<file path="config.mk">
export PLATFORM = asap7
export DESIGN_NAME = adc16dv160_input_axi_write
export DESIGN_NICKNAME = d
export VERILOG_FILES = /design/src/rtl/adc16dv160_input_common.sv /design/src/rtl/adc16dv160_input_axi_write.sv
export SDC_FILE = /design/constraint.sdc
export NUM_CORES = 1
export LEC_CHECK = 0
export BUFFER_PORTS_ARGS = -buffer_cell BUFx2_ASAP7_75t_R
export CORE_MARGIN = 2.5
export CORE_UTILIZATION = 59
export CORNER = BC
export CTS_BUF_LIST = BUFx4_ASAP7_75t_R BUFx8_ASAP7_75t_R
export CTS_CLUSTER_DIAMETER = 25
export DETAILED_ROUTE_END_ITERATION = 8
export PLACE_DENSITY = 0.89
export SLEW_MARGIN = 20
export SYNTH_ARGS = -nofsm -noshare
export SYNTH_HDL_FRONTEND = slang
export SYNTH_SLANG_ARGS = --single-unit
</file>
<file path="constraint.sdc">
# times in ps, capacitances in fF
create_clock -name ACLK -period 321 [get_ports ACLK]
set_input_delay 32.1 -clock ACLK [delete_from_list [all_inputs] [get_ports ACLK]]
set_output_delay 32.1 -clock ACLK [all_outputs]
set_load 3 [all_outputs]
</file>
<file path="src/rtl/adc16dv160_input_common.sv">
// Shared constants and helpers for the adc16dv160 input register block.
package adc16dv160_input_common;

   localparam int unsigned DATA_BITS = 32;
   localparam int unsigned STRB_BITS = DATA_BITS / 8;

   // Register offsets within the decoded address window
   localparam logic [DATA_BITS-1:0] AXI_ADDR_CR    = 32'h0000_0000;
   localparam logic [DATA_BITS-1:0] AXI_ADDR_SR    = 32'h0000_0004;
   localparam logic [DATA_BITS-1:0] AXI_ADDR_DSIZE = 32'h0000_0008;

   // Field masks
   localparam logic [DATA_BITS-1:0] _CR_TEST  = 32'h0000_0001;
   localparam logic [DATA_BITS-1:0] _CR_START = 32'h0000_0002;
   localparam logic [DATA_BITS-1:0] _SR_PC    = 32'h0000_0001;

   // Write response codes
   localparam logic [1:0] RESP_OKAY   = 2'b00;
   localparam logic [1:0] RESP_SLVERR = 2'b10;

   // Merge data into old value, byte by byte, where the strobe is set
   function automatic logic [DATA_BITS-1:0] apply_wstrb(
      input logic [DATA_BITS-1:0] old_val,
      input logic [DATA_BITS-1:0] data,
      input logic [STRB_BITS-1:0] strb
   );
      logic [DATA_BITS-1:0] merged;
      merged = old_val;
      for (int i = 0; i < int'(STRB_BITS); i++) begin
         if (strb[i]) merged[8*i +: 8] = data[8*i +: 8];
      end
      return merged;
   endfunction

endpackage

</file>
<file path="src/rtl/adc16dv160_input_axi_write.sv">
// AXI4-Lite write channel for the adc16dv160 input registers: accepts
// AW/W in either order, commits to CR/SR/DSIZE and returns a B response.
module adc16dv160_input_axi_write
   import adc16dv160_input_common::*;
#(
   parameter int unsigned   ADDR_BITS   = 8,
   parameter logic [31:0]   DSIZE_RESET = 32'h0000_1000
) (
   input  logic        ACLK,
   input  logic        ARESETN,
   input  logic [31:0] AWADDR,
   input  logic        AWVALID,
   output logic        AWREADY,
   input  logic [31:0] WDATA,
   input  logic [3:0]  WSTRB,
   input  logic        WVALID,
   output logic        WREADY,
   output logic [1:0]  BRESP,
   output logic        BVALID,
   input  logic        BREADY,
   output logic        cr_test,
   output logic        cr_start,
   output logic        sr_pc_clr,
   output logic [31:0] dsize
);

   typedef enum logic [2:0] {
      S_IDLE,
      S_WAIT_W,
      S_WAIT_A,
      S_WRITE,
      S_RESP
   } state_t;

   state_t                 state_q, state_d;
   logic [ADDR_BITS-1:0]   addr_q;
   logic [DATA_BITS-1:0]   data_q;
   logic [STRB_BITS-1:0]   strb_q;
   logic                   aw_ready_s, w_ready_s;
   logic                   aw_hs, w_hs;
   logic                   is_cr, is_sr, is_dsize;
   logic                   unused_addr_hi;

   // Ready/valid are Moore decodes of state, held low while in reset
   assign aw_ready_s = (state_q == S_IDLE) || (state_q == S_WAIT_A);
   assign w_ready_s  = (state_q == S_IDLE) || (state_q == S_WAIT_W);
   assign AWREADY    = ARESETN & aw_ready_s;
   assign WREADY     = ARESETN & w_ready_s;
   assign BVALID     = ARESETN & (state_q == S_RESP);
   assign aw_hs      = AWVALID & aw_ready_s;
   assign w_hs       = WVALID & w_ready_s;

   // Only the low address bits are decoded
   assign unused_addr_hi = ^AWADDR[31:ADDR_BITS];
   assign is_cr    = (addr_q == ADDR_BITS'(AXI_ADDR_CR));
   assign is_sr    = (addr_q == ADDR_BITS'(AXI_ADDR_SR));
   assign is_dsize = (addr_q == ADDR_BITS'(AXI_ADDR_DSIZE));

   // State register
   always_ff @(posedge ACLK) begin
      if (!ARESETN) state_q <= S_IDLE;
      else          state_q <= state_d;
   end

   // Next-state logic
   always_comb begin
      state_d = state_q;
      unique case (state_q)
         S_IDLE: begin
            if (aw_hs && w_hs) state_d = S_WRITE;
            else if (aw_hs)    state_d = S_WAIT_W;
            else if (w_hs)     state_d = S_WAIT_A;
         end
         S_WAIT_W: if (w_hs)   state_d = S_WRITE;
         S_WAIT_A: if (aw_hs)  state_d = S_WRITE;
         S_WRITE:              state_d = S_RESP;
         S_RESP:   if (BREADY) state_d = S_IDLE;
         default:              state_d = S_IDLE;
      endcase
   end

   // Capture address and data on their respective handshakes
   always_ff @(posedge ACLK) begin
      if (!ARESETN) begin
         addr_q <= '0;
         data_q <= '0;
         strb_q <= '0;
      end else begin
         if (aw_hs) addr_q <= AWADDR[ADDR_BITS-1:0];
         if (w_hs) begin
            data_q <= WDATA;
            strb_q <= WSTRB;
         end
      end
   end

   // Commit the latched write to the registers and form the response
   always_ff @(posedge ACLK) begin
      if (!ARESETN) begin
         cr_test   <= 1'b0;
         cr_start  <= 1'b0;
         sr_pc_clr <= 1'b0;
         dsize     <= DSIZE_RESET;
         BRESP     <= RESP_OKAY;
      end else begin
         cr_start  <= 1'b0;
         sr_pc_clr <= 1'b0;
         if (state_q == S_WRITE) begin
            BRESP <= (is_cr || is_sr || is_dsize) ? RESP_OKAY : RESP_SLVERR;
            if (is_cr && strb_q[0]) begin
               cr_test  <= |(data_q & _CR_TEST);
               cr_start <= |(data_q & _CR_START);
            end
            if (is_sr && strb_q[0]) sr_pc_clr <= |(data_q & _SR_PC);
            if (is_dsize) dsize <= apply_wstrb(dsize, data_q, strb_q);
         end
      end
   end

endmodule

</file>
==> flow_summary_export.csv, run 1 <==
group,metric,value,unit
grt,grt_overflow,0,
worst_setup_path,cp_data_arrival_time,273,ps
yosys,avgSynthCellArea,0.1325,sq um
sta,fin_setup_tns,0,ps
detailed_routing,postRouteAntennaNets,0,
sta,clock_skew,3.540,ps
yosys,ys_types,26,
yosys,ys_seq_area_frac,0.4647,
yosys,syn-num-nets,466,
yosys,synth-simple-area-share,0.1971,
detailed_routing,drtIter0Drc,245,
yosys,synthAdderAreaFrac,0,
worst_setup_path,slowest_stage,"DFFHQNx1",
pwr,p_leak,35.61,nW
floorplan,die-area,207.2,sq um
grt,grt_max_degree,43,
detailed_routing,remaining_drc_errors,0,
detailed_routing,viasPerCell,7.054,
final_layout,finalNonFillerCells,535,
final_layout,final_nets,535,
detailed_routing,dr.pass1.iters,3,
place,place.port_buffers,87,
clock_tree,clockBufferDepth,2,
worst_setup_path,slowest_delay,72,ps
worst_setup_path,r2r_slack,89,ps
worst_setup_path,start_kind,"flop",
clock_tree,clockRootBuffer,"BUFx4",
clock_tree,cts_tree,"built",
flow_run,maxCapViolations,0,
clock_tree,clkSlewWorstSetupHoldPaths,21,ps
worst_setup_path,cpMostUsedCell,"NAND2x1",
clock_tree,ctsHoldBuffers,0,
detailed_routing,vias,3774,
pwr,peakVddDrop,0.004327,V
final_layout,area_delta_synth_final,14.39,%
worst_setup_path,cp-end-kind,"flop",
sta,rsz0062_at_grt,"no",
worst_setup_path,critPathMaxFanout,30,
sta,clock.fmax,4305,MHz
sta,worstMarginPinSlew,155.3,ps
sta,setup_viol_count_final,0,
worst_setup_path,crit_chain,"NAND2x1 -> OR2x2 -> BUFx6f -> NAND2x1 -> OA211x2",
sta,fin_crit,232.3,ps
yosys,synth-seq-cells,83,
place,dp_cells,519,
yosys,synth_compound_area_frac,0.2335,
final_layout,antenna_cells,0,
yosys,synth-xor-area-share,0,
grt,grt_first_pass_wirelength,1748,microns
clock_tree,cts_buffers,9,
place,place.gp.congestion,0.5650,
yosys,yosysWarnings,1,
worst_setup_path,crit_type,"flop to flop",
floorplan,core,85.76,sq um
yosys,synth_comb_area_leader,"compound AO/OA/AOI/OAI gates",
floorplan,die-width,14.40,microns
detailed_routing,drt-total-wl,1129,microns
clock_tree,clk_latency,48,ps
sta,slew_headroom,0.5148,
pwr,powerDensity,14450,nW/um^2
place,dp.final_hpwl,863.1,microns
clock_tree,postCtsResizedCells,0,
status,status,"complete, no violations",
grt,grt_usage,0.06438,
yosys,synthCells,393,
worst_setup_path,required,361,ps
final_layout,drive_above_1_share,0.3662,
grt,grt_pass1_vias,3503,
clock_tree,h-tree-depth,3,
worst_hold_path,hold_path_class,"input pin to flop",
final_layout,n_fill_cell,447,
clock_tree,postCtsSetupBuffers,0,
detailed_routing,post_drt_wl_per_cell,2.110,microns
clock_tree,clock-sinks,83,
sta,fin_crit_sh,0.7236,
yosys,synth.cell_area,52.08,sq um
floorplan,initial_core_util,0.6073,
sta,report.final.slew_viol_count,0,
floorplan,rows,34,
sta,hold_viol_final,0,
floorplan,die_h,14.40,microns
floorplan,io_pins,113,
[metrics by stage]
stage / worst slack, ps / instance area (sq um) / utilization / power [W] / hold slack, ps
6_report: 88.72 / 59.57 / 0.6947 / 0.0008607 / 2.205
5_1_grt: 82.52 / 59.57 / 0.6947 / 0.0008820 / 0.1936
4_1_cts: 97.09 / 59.57 / 0.6947 / 0.0008618 / 1.680
3_5_place_dp: 94.97 / 57.87 / 0.6748 / 0.0006267 / 40.98
3_3_place_gp: 97.84 / 57.87 / 0.6748 / 0.0006232 / 40.65
2_1_floorplan: 153.3 / 52.08 / - / 0.0006172 / 39.04
[critical path: cells and delay by family (launching register included)]
family | cells | cell delay [ps]
simple gates | 3 | 78
flops | 1 | 72
buf+inv | 1 | 37
compound gates | 1 | 20
[power by group]
| part | internal, W | leakage, nW | switching, W |
|---|---|---|---|
| combinational | 0.0000697 | 20.8 | 0.0000833 |
| sequential | 0.000431 | 13.5 | 0.0000290 |
| clock | 0.000105 | 1.32 | 0.000143 |
| total | 0.000606 | 35.6 | 0.000255 |
[cells by family (layout without fill, tap and decap cells)]
kind of cell	count (synthesis)	in the layout
buffers and inverters	89	163
AND/OR/NAND/NOR	110	110
flip-flops	83	83
other	1	1
AO/OA/AOI/OAI	110	110
[worst paths after layout]
check | startpoint | endpoint | depth (start not counted)
max | state_q[2]$_SDFFE_PN0P_ | data_q[28]$_SDFFE_PN0P_ | 5
min | AWADDR[4] | addr_q[4]$_SDFFE_PN0P_ | 2
max reg2reg | state_q[2]$_SDFFE_PN0P_ | data_q[28]$_SDFFE_PN0P_ | 5
min reg2reg | BRESP[1]$_SDFFE_PN0P_ | BRESP[1]$_SDFFE_PN0P_ | 1
[flip-flops by register name (all words and copies together), names as in the netlist]
| register | count |
|---|---|
| sr_pc_clr | 1 |
| cr_start | 1 |
| BRESP | 1 |
| cr_test | 1 |
| state_q | 3 |
| strb_q | 4 |
| data_q | 32 |
| dsize | 32 |
| addr_q | 8 |
[cells in the final DEF (no fill, tap or decap), drive strengths merged]
master	instances
TIELO	1
AND5	5
OR2	2
BUF	102
AND3	8
NAND3	1
AND2	4
AOI221	1
NAND2	46
AO21	26
OR5	11
AND4	5
DFFHQN	83
INV	61
OA21	4
OA211	53
AOI21	24
AOI211	1
NOR2	1
OR4	2
OAI21	1
OR3	25
[cell type report]
cell class,instances,area [sq um],share of cell area
tie,1,0.04374,0.0007342
inverter,56,2.464,0.04136
clock buffer,11,1.268,0.02129
timing repair buffer,91,6.751,0.1133
sequential,83,24.20,0.4063
multi-input combinational,220,22.42,0.3764
clock inverter,5,0.4374,0.007342
tap,68,1.983,0.03328
[synth_stat cells, drive strengths merged]
cell type	instances	share of area
NAND2	46	0.077
OR2	2	0.0034
AO21	26	0.044
OAI21	1	0.0022
NAND3	1	0.0031
OR5	11	0.025
BUF	33	0.057
OR3	25	0.042
OA21	4	0.0078
AND3	8	0.013
AND5	5	0.011
OR4	2	0.0039
AOI21	24	0.054
AND2	4	0.0067
AOI221	1	0.0039
AOI211	1	0.0034
NOR2	1	0.0017
INV	56	0.047
DFFHQN	83	0.46
TIELO	1	0.00084
AND4	5	0.0098
OA211	53	0.12
[layer usage]
| metal | up-vias | share of wire | wire length (microns) | global-route usage |
|---|---|---|---|---|
| M5 | 4 | 0.059 | 67 | 0.02736 |
| M4 | 63 | 0.15 | 164 | 0.04322 |
| M7 | - | 0 | 0 | 0 |
| M6 | 0 | 0 | 0 | 0 |
| M2 | 1955 | 0.36 | 405 | 0.1323 |
| M3 | 261 | 0.44 | 492 | 0.1149 |
| M1 | 1491 | - | - | - |
Power figures use the tool's default switching activity.
==> run 2: changes to the inputs <==
--- a/config.mk
+++ b/config.mk
@@ -7,12 +7,12 @@
 export LEC_CHECK = 0
 export BUFFER_PORTS_ARGS = -buffer_cell BUFx2_ASAP7_75t_R
 export CORE_MARGIN = 2.5
-export CORE_UTILIZATION = 59
+export CORE_UTILIZATION = 49
 export CORNER = BC
 export CTS_BUF_LIST = BUFx4_ASAP7_75t_R BUFx8_ASAP7_75t_R
 export CTS_CLUSTER_DIAMETER = 25
 export DETAILED_ROUTE_END_ITERATION = 8
-export PLACE_DENSITY = 0.89
+export PLACE_DENSITY = 0.79
 export SLEW_MARGIN = 20
 export SYNTH_ARGS = -nofsm -noshare
 export SYNTH_HDL_FRONTEND = slang
==> constraint.sdc (replaced) <==
# times in ps, capacitances in fF
create_clock -name ACLK -period 210 [get_ports ACLK]
set_input_delay 21 -clock ACLK [delete_from_list [all_inputs] [get_ports ACLK]]
set_output_delay 21 -clock ACLK [all_outputs]
set_load 3 [all_outputs]
==> flow_summary_export.csv, run 2 (synthesis gave the netlist of run 1 again) <==
group,metric,value,unit
status,status,"complete, no violations",
pwr,powerDensity,21100,nW/um^2
detailed_routing,post_drt_wl_per_cell,1.995,microns
final_layout,drive_above_1_share,0.4286,
pwr,peakVddDrop,0.007969,V
floorplan,die-area,234.4,sq um
detailed_routing,vias,3910,
worst_setup_path,cp_data_arrival_time,225,ps
final_layout,n_fill_cell,523,
detailed_routing,drt-total-wl,1181,microns
final_layout,reg_top3,"data_q (32), dsize (32), addr_q (8)",
grt,grt_pass1_vias,3567,
sta,setup_viol_count_final,0,
clock_tree,postCtsResizedCells,0,
clock_tree,clk_latency,48,ps
grt,grt_first_pass_wirelength,1817,microns
worst_setup_path,crit_type,"flop to flop",
floorplan,die-width,15.31,microns
place,placed_cell_area,58.57,sq um
floorplan,core,102.5,sq um
sta,worstMarginPinSlew,86.16,ps
worst_setup_path,required,244,ps
sta,clock_skew,3.022,ps
clock_tree,h-tree-depth,3,
clock_tree,cts_tree,"built",
grt,grt_usage,0.06118,
place,dp.final_hpwl,872.8,microns
sta,slew_headroom,0.7308,
sta,hold_viol_final,0,
final_layout,multi_input_area,22.42,sq um
floorplan,rows,37,
place,place.gp.congestion,0.5614,
flow_run,maxCapViolations,0,
detailed_routing,postRouteAntennaNets,0,
clock_tree,cts_buffers,9,
final_layout,final_common_cell,"BUFx2",
clock_tree,clock-sinks,83,
final_layout,seq_area,24.20,sq um
grt,grt_overflow,0,
sta,fin_setup_tns,0,ps
final_layout,mostFrequentLayoutCells,"132 x BUFx2, 83 x DFFHQNx1, 55 x INVx1",
place,place.port_buffers,87,
clock_tree,clkSlewWorstSetupHoldPaths,19,ps
sta,fin_crit,190.8,ps
worst_setup_path,cp-end-kind,"flop",
detailed_routing,dr.pass1.iters,3,
floorplan,io_pins,113,
floorplan,die_h,15.31,microns
final_layout,final_nets,586,
clock_tree,ctsHoldBuffers,45,
worst_hold_path,hold_path_class,"input pin to flop",
final_layout,antenna_cells,0,
final_layout,finalNonFillerCells,592,
clock_tree,postCtsSetupBuffers,0,
clock_tree,clockBufferDepth,2,
final_layout,area_delta_synth_final,22.06,%
clock_tree,clockRootBuffer,"BUFx4",
detailed_routing,remaining_drc_errors,0,
detailed_routing,drtIter0Drc,171,
pwr,p_leak,38.12,nW
worst_setup_path,start_kind,"flop",
floorplan,initial_core_util,0.5081,
detailed_routing,viasPerCell,6.605,
sta,fin_crit_sh,0.9085,
sta,rsz0062_at_grt,"no",
sta,clock.fmax,5242,MHz
sta,report.final.slew_viol_count,0,
grt,grt_max_degree,30,
final_layout,design_area,63.57,sq um
worst_setup_path,critPathMaxFanout,10,
place,dp_cells,531,
[run 2: cell count changes in the layout (fill, tap and decap cells not counted), sizes merged]
cell  previous run  this run
INV             61        60
BUF            102       154
[run 2: worst max-delay path, cell delays in order (launching register included)]
cell	delay [ps]
DFFHQNx1	60
OR2x2	27
OR5x1	51
OR3x1	29
AOI21x1	9
[run 2: where the power goes]
group | internal [W] | switching, W
registers | 0.000659 | 0.0000411
clock network | 0.000175 | 0.000203
logic | 0.000126 | 0.000137
total | 0.000960 | 0.000381
[run 2: metrics by stage]
stage,setup WS (ps),hold WS (ps),util,power [W]
2_1_floorplan,42.33,32.08,-,0.0009434
3_3_place_gp,25.63,40.66,0.5714,0.0009594
3_5_place_dp,23.88,40.62,0.5714,0.0009637
4_1_cts,21.84,1.434,0.6202,0.001344
5_1_grt,15.06,0.04504,0.6202,0.001379
6_report,19.22,3.577,0.6202,0.001341
[run 2: worst paths after layout]
kind	from	end	slack [ps]	cells after the start
worst min-delay path	WSTRB[1]	strb_q[1]$_SDFFE_PN0P_	4	3
worst max register to register	state_q[1]$_SDFFE_PN0P_	dsize[30]$_SDFFE_PN0P_	19	4
worst min register to register	BRESP[1]$_SDFFE_PN0P_	BRESP[1]$_SDFFE_PN0P_	40	1
worst max-delay path	state_q[1]$_SDFFE_PN0P_	dsize[30]$_SDFFE_PN0P_	19	4
[run 2: area by class of cell]
cell class / count / area share
inverter: 56 / 0.03876
clock buffer: 12 / 0.02271
clock inverter: 4 / 0.004358
tie: 1 / 0.0006881
sequential: 83 / 0.3807
timing repair buffer: 142 / 0.1661
multi-input combinational: 220 / 0.3528
tap: 74 / 0.03394
[run 2: layer usage]
layer	GRT usage	routed length [microns]	vias up
M7	0	0	-
M6	0	0	0
M5	0.02955	67	0
M4	0.03056	139	57
M3	0.1106	527	239
M2	0.1306	446	2021
M1	-	-	1593
==> run 3: changes to the inputs <==
--- a/config.mk
+++ b/config.mk
@@ -13,6 +13,7 @@
 export CTS_CLUSTER_DIAMETER = 25
 export DETAILED_ROUTE_END_ITERATION = 8
 export PLACE_DENSITY = 0.79
+export SETUP_SLACK_MARGIN = 5.0
 export SLEW_MARGIN = 20
 export SYNTH_ARGS = -nofsm -noshare
 export SYNTH_HDL_FRONTEND = slang
==> constraint.sdc (replaced) <==
# times in ps, capacitances in fF
create_clock -name ACLK -period 160 [get_ports ACLK]
set_input_delay 16 -clock ACLK [delete_from_list [all_inputs] [get_ports ACLK]]
set_output_delay 16 -clock ACLK [all_outputs]
set_load 3 [all_outputs]
==> flow_summary_export.csv, run 3 (synthesis gave the netlist of run 1 again) <==
group,metric,value,unit
status,status,"finished, violations left",
status,violations,"setup timing",
worst_setup_path,endpoint,"dsize[3]$_SDFFE_PN0P_",
flow_run,maxCapViolations,0,
detailed_routing,remaining_drc_errors,0,
worst_setup_path,reg2reg_depth,4,
worst_setup_path,slowest_delay,55,ps
detailed_routing,post_drt_wl_per_cell,1.979,microns
final_layout,area_delta_synth_final,40.76,%
clock_tree,cts_tree,"built",
detailed_routing,postRouteAntennaNets,0,
final_layout,drive_above_1_share,0.5305,
final_layout,design_area,73.31,sq um
place,place.port_buffers,87,
worst_setup_path,slowest_stage,"DFFHQNx2",
detailed_routing,dr_wl_m3,628,microns
place,placed_cell_area,61.51,sq um
final_layout,mostFrequentLayoutCells,"173 x BUFx2, 80 x DFFHQNx1, 54 x INVx1",
sta,setup_viol_count_final,71,
final_layout,antenna_cells,0,
worst_setup_path,r2r_slack,-16,ps
final_layout,fin_util,0.7152,
floorplan,initial_core_util,0.5081,
worst_setup_path,required,195,ps
worst_setup_path,critPathMaxFanout,8,
final_layout,final_nets,675,
pwr,powerDensity,26270,nW/um^2
final_layout,n_fill_cell,447,
detailed_routing,drt-total-wl,1348,microns
sta,fin_crit,175.7,ps
detailed_routing,viasPerCell,6.492,
grt,grt_overflow,0,
sta,setup_slack,-15.66,ps
worst_setup_path,crit_chain,"OR2x2 -> OR5x2 -> OR3x1 -> AOI21x1",
sta,clock.fmax,5693,MHz
grt,grt_pass1_vias,4201,
floorplan,die_h,15.31,microns
pwr,p_leak,47.49,nW
grt,grt_max_degree,36,
detailed_routing,wl_m2,487,microns
final_layout,final_common_cell,"BUFx2",
pwr,peakVddDrop,0.01379,V
grt,grt_first_pass_wirelength,2091,microns
floorplan,rows,37,
floorplan,die-area,234.4,sq um
detailed_routing,route.m4.wl,172,microns
worst_setup_path,startpoint,"state_q[1]$_SDFFE_PN0P_",
worst_setup_path,r2r_end,"dsize[3]$_SDFFE_PN0P_",
sta,clock_skew,3.335,ps
floorplan,die-width,15.31,microns
clock_tree,clockBufferDepth,2,
detailed_routing,dr.pass1.iters,4,
sta,hold_viol_final,0,
worst_hold_path,hold_path_class,"input pin to flop",
clock_tree,cts_buffers,9,
floorplan,io_pins,113,
sta,slew_headroom,0.7361,
detailed_routing,vias,4421,
clock_tree,clkSlewWorstSetupHoldPaths,21,ps
floorplan,core,102.5,sq um
clock_tree,clockRootBuffer,"BUFx4",
worst_setup_path,crit_type,"flop to flop",
sta,worstMarginPinSlew,84.44,ps
detailed_routing,drtIter0Drc,178,
clock_tree,clock-sinks,83,
worst_setup_path,start_kind,"flop",
place,dp.final_hpwl,911.2,microns
place,place.gp.congestion,0.5864,
place,dp_cells,558,
final_layout,reg_top3,"data_q (32), dsize (32), addr_q (8)",
grt,grt_usage,0.06879,
sta,fin_crit_sh,1.098,
final_layout,finalNonFillerCells,681,
worst_setup_path,r2r-start,"state_q[1]$_SDFFE_PN0P_",
worst_setup_path,cp-end-kind,"flop",
clock_tree,clk_latency,48,ps
clock_tree,h-tree-depth,3,
worst_setup_path,cp_data_arrival_time,211,ps
sta,report.final.slew_viol_count,0,
sta,rsz0062_at_grt,"yes",
[run 3: cell types whose count changed in the layout (fill, tap and decap cells not counted), sizes merged]
cell	change
BUF	+85
CKINVDC	+1
INV	+1
OR2	+1
OR3	+1
[run 3: per-stage QoR]
| step | worst slack [ps] | total power [W] | setup TNS (ps) | hold WS [ps] |
|---|---|---|---|---|
| after floorplan | -1.898 | 0.001258 | -15.80 | 27.08 |
| after global placement | -9.309 | 0.001318 | -241.9 | 38.48 |
| after detailed placement | -10.78 | 0.001323 | -323.3 | 38.52 |
| after CTS | -13.12 | 0.001907 | -468.8 | 0.1184 |
| after global routing | -18.67 | 0.001969 | -746.2 | 1.519 |
| final | -15.66 | 0.001926 | -568.4 | 0.9880 |
[run 3: final cells by class]
class                      instances  area, sq um  share of cell area
clock buffer                      10        1.021             0.01392
clock inverter                     6       0.8165             0.01114
inverter                          56        2.493             0.03401
multi-input combinational        222        23.36              0.3186
sequential                        83        24.25              0.3307
tap                               74        2.158             0.02944
tie                                1      0.04374           0.0005967
timing repair buffer             229        19.17              0.2615
[run 3: worst min path at each step]
stage | start | to | slack (ps) | cells after the start
finish | BREADY | state_q[2]$_SDFFE_PN0P_ | 1 | 4
global route | BREADY | state_q[2]$_SDFFE_PN0P_ | 2 | 4
CTS | BREADY | state_q[2]$_SDFFE_PN0P_ | 0.1 | 4
detailed placement | WDATA[10] | data_q[10]$_SDFFE_PN0P_ | 39 | 2
global placement | WDATA[10] | data_q[10]$_SDFFE_PN0P_ | 38 | 2
floorplan | AWADDR[0] | addr_q[0]$_SDFFE_PN0P_ | 27 | 1
[run 3: routing by layer]
layer	share of wire	track usage	vias up
M1	-	-	1774
M2	0.36	0.1464	2276
M3	0.47	0.1339	315
M4	0.13	0.03514	56
M5	0.045	0.02005	0
M6	0	0	0
M7	0	0	-
[run 3: worst max-delay path, delay by kind of cell, from the launching register on]
kind            cells  cell delay, ps
flops               1              55
compound gates      1               9
simple gates        3              96
[run 3: report_power, final]
part / internal (W) / switching [W]
sequential: 0.000865 / 0.0000491
combinational: 0.000295 / 0.000233
clock: 0.000180 / 0.000305
total: 0.00134 / 0.000587
[run 3: repair_timing]
action | in CTS | in global routing
endpoints found under the setup margin | 73 | 84
gates resized for setup | 31 | 6
setup buffers | 10 | 0
gates cloned | 7 | 1
pin swaps | 17 | 12
hold buffers | 89 | 0
hold endpoints to repair | 45 | 0
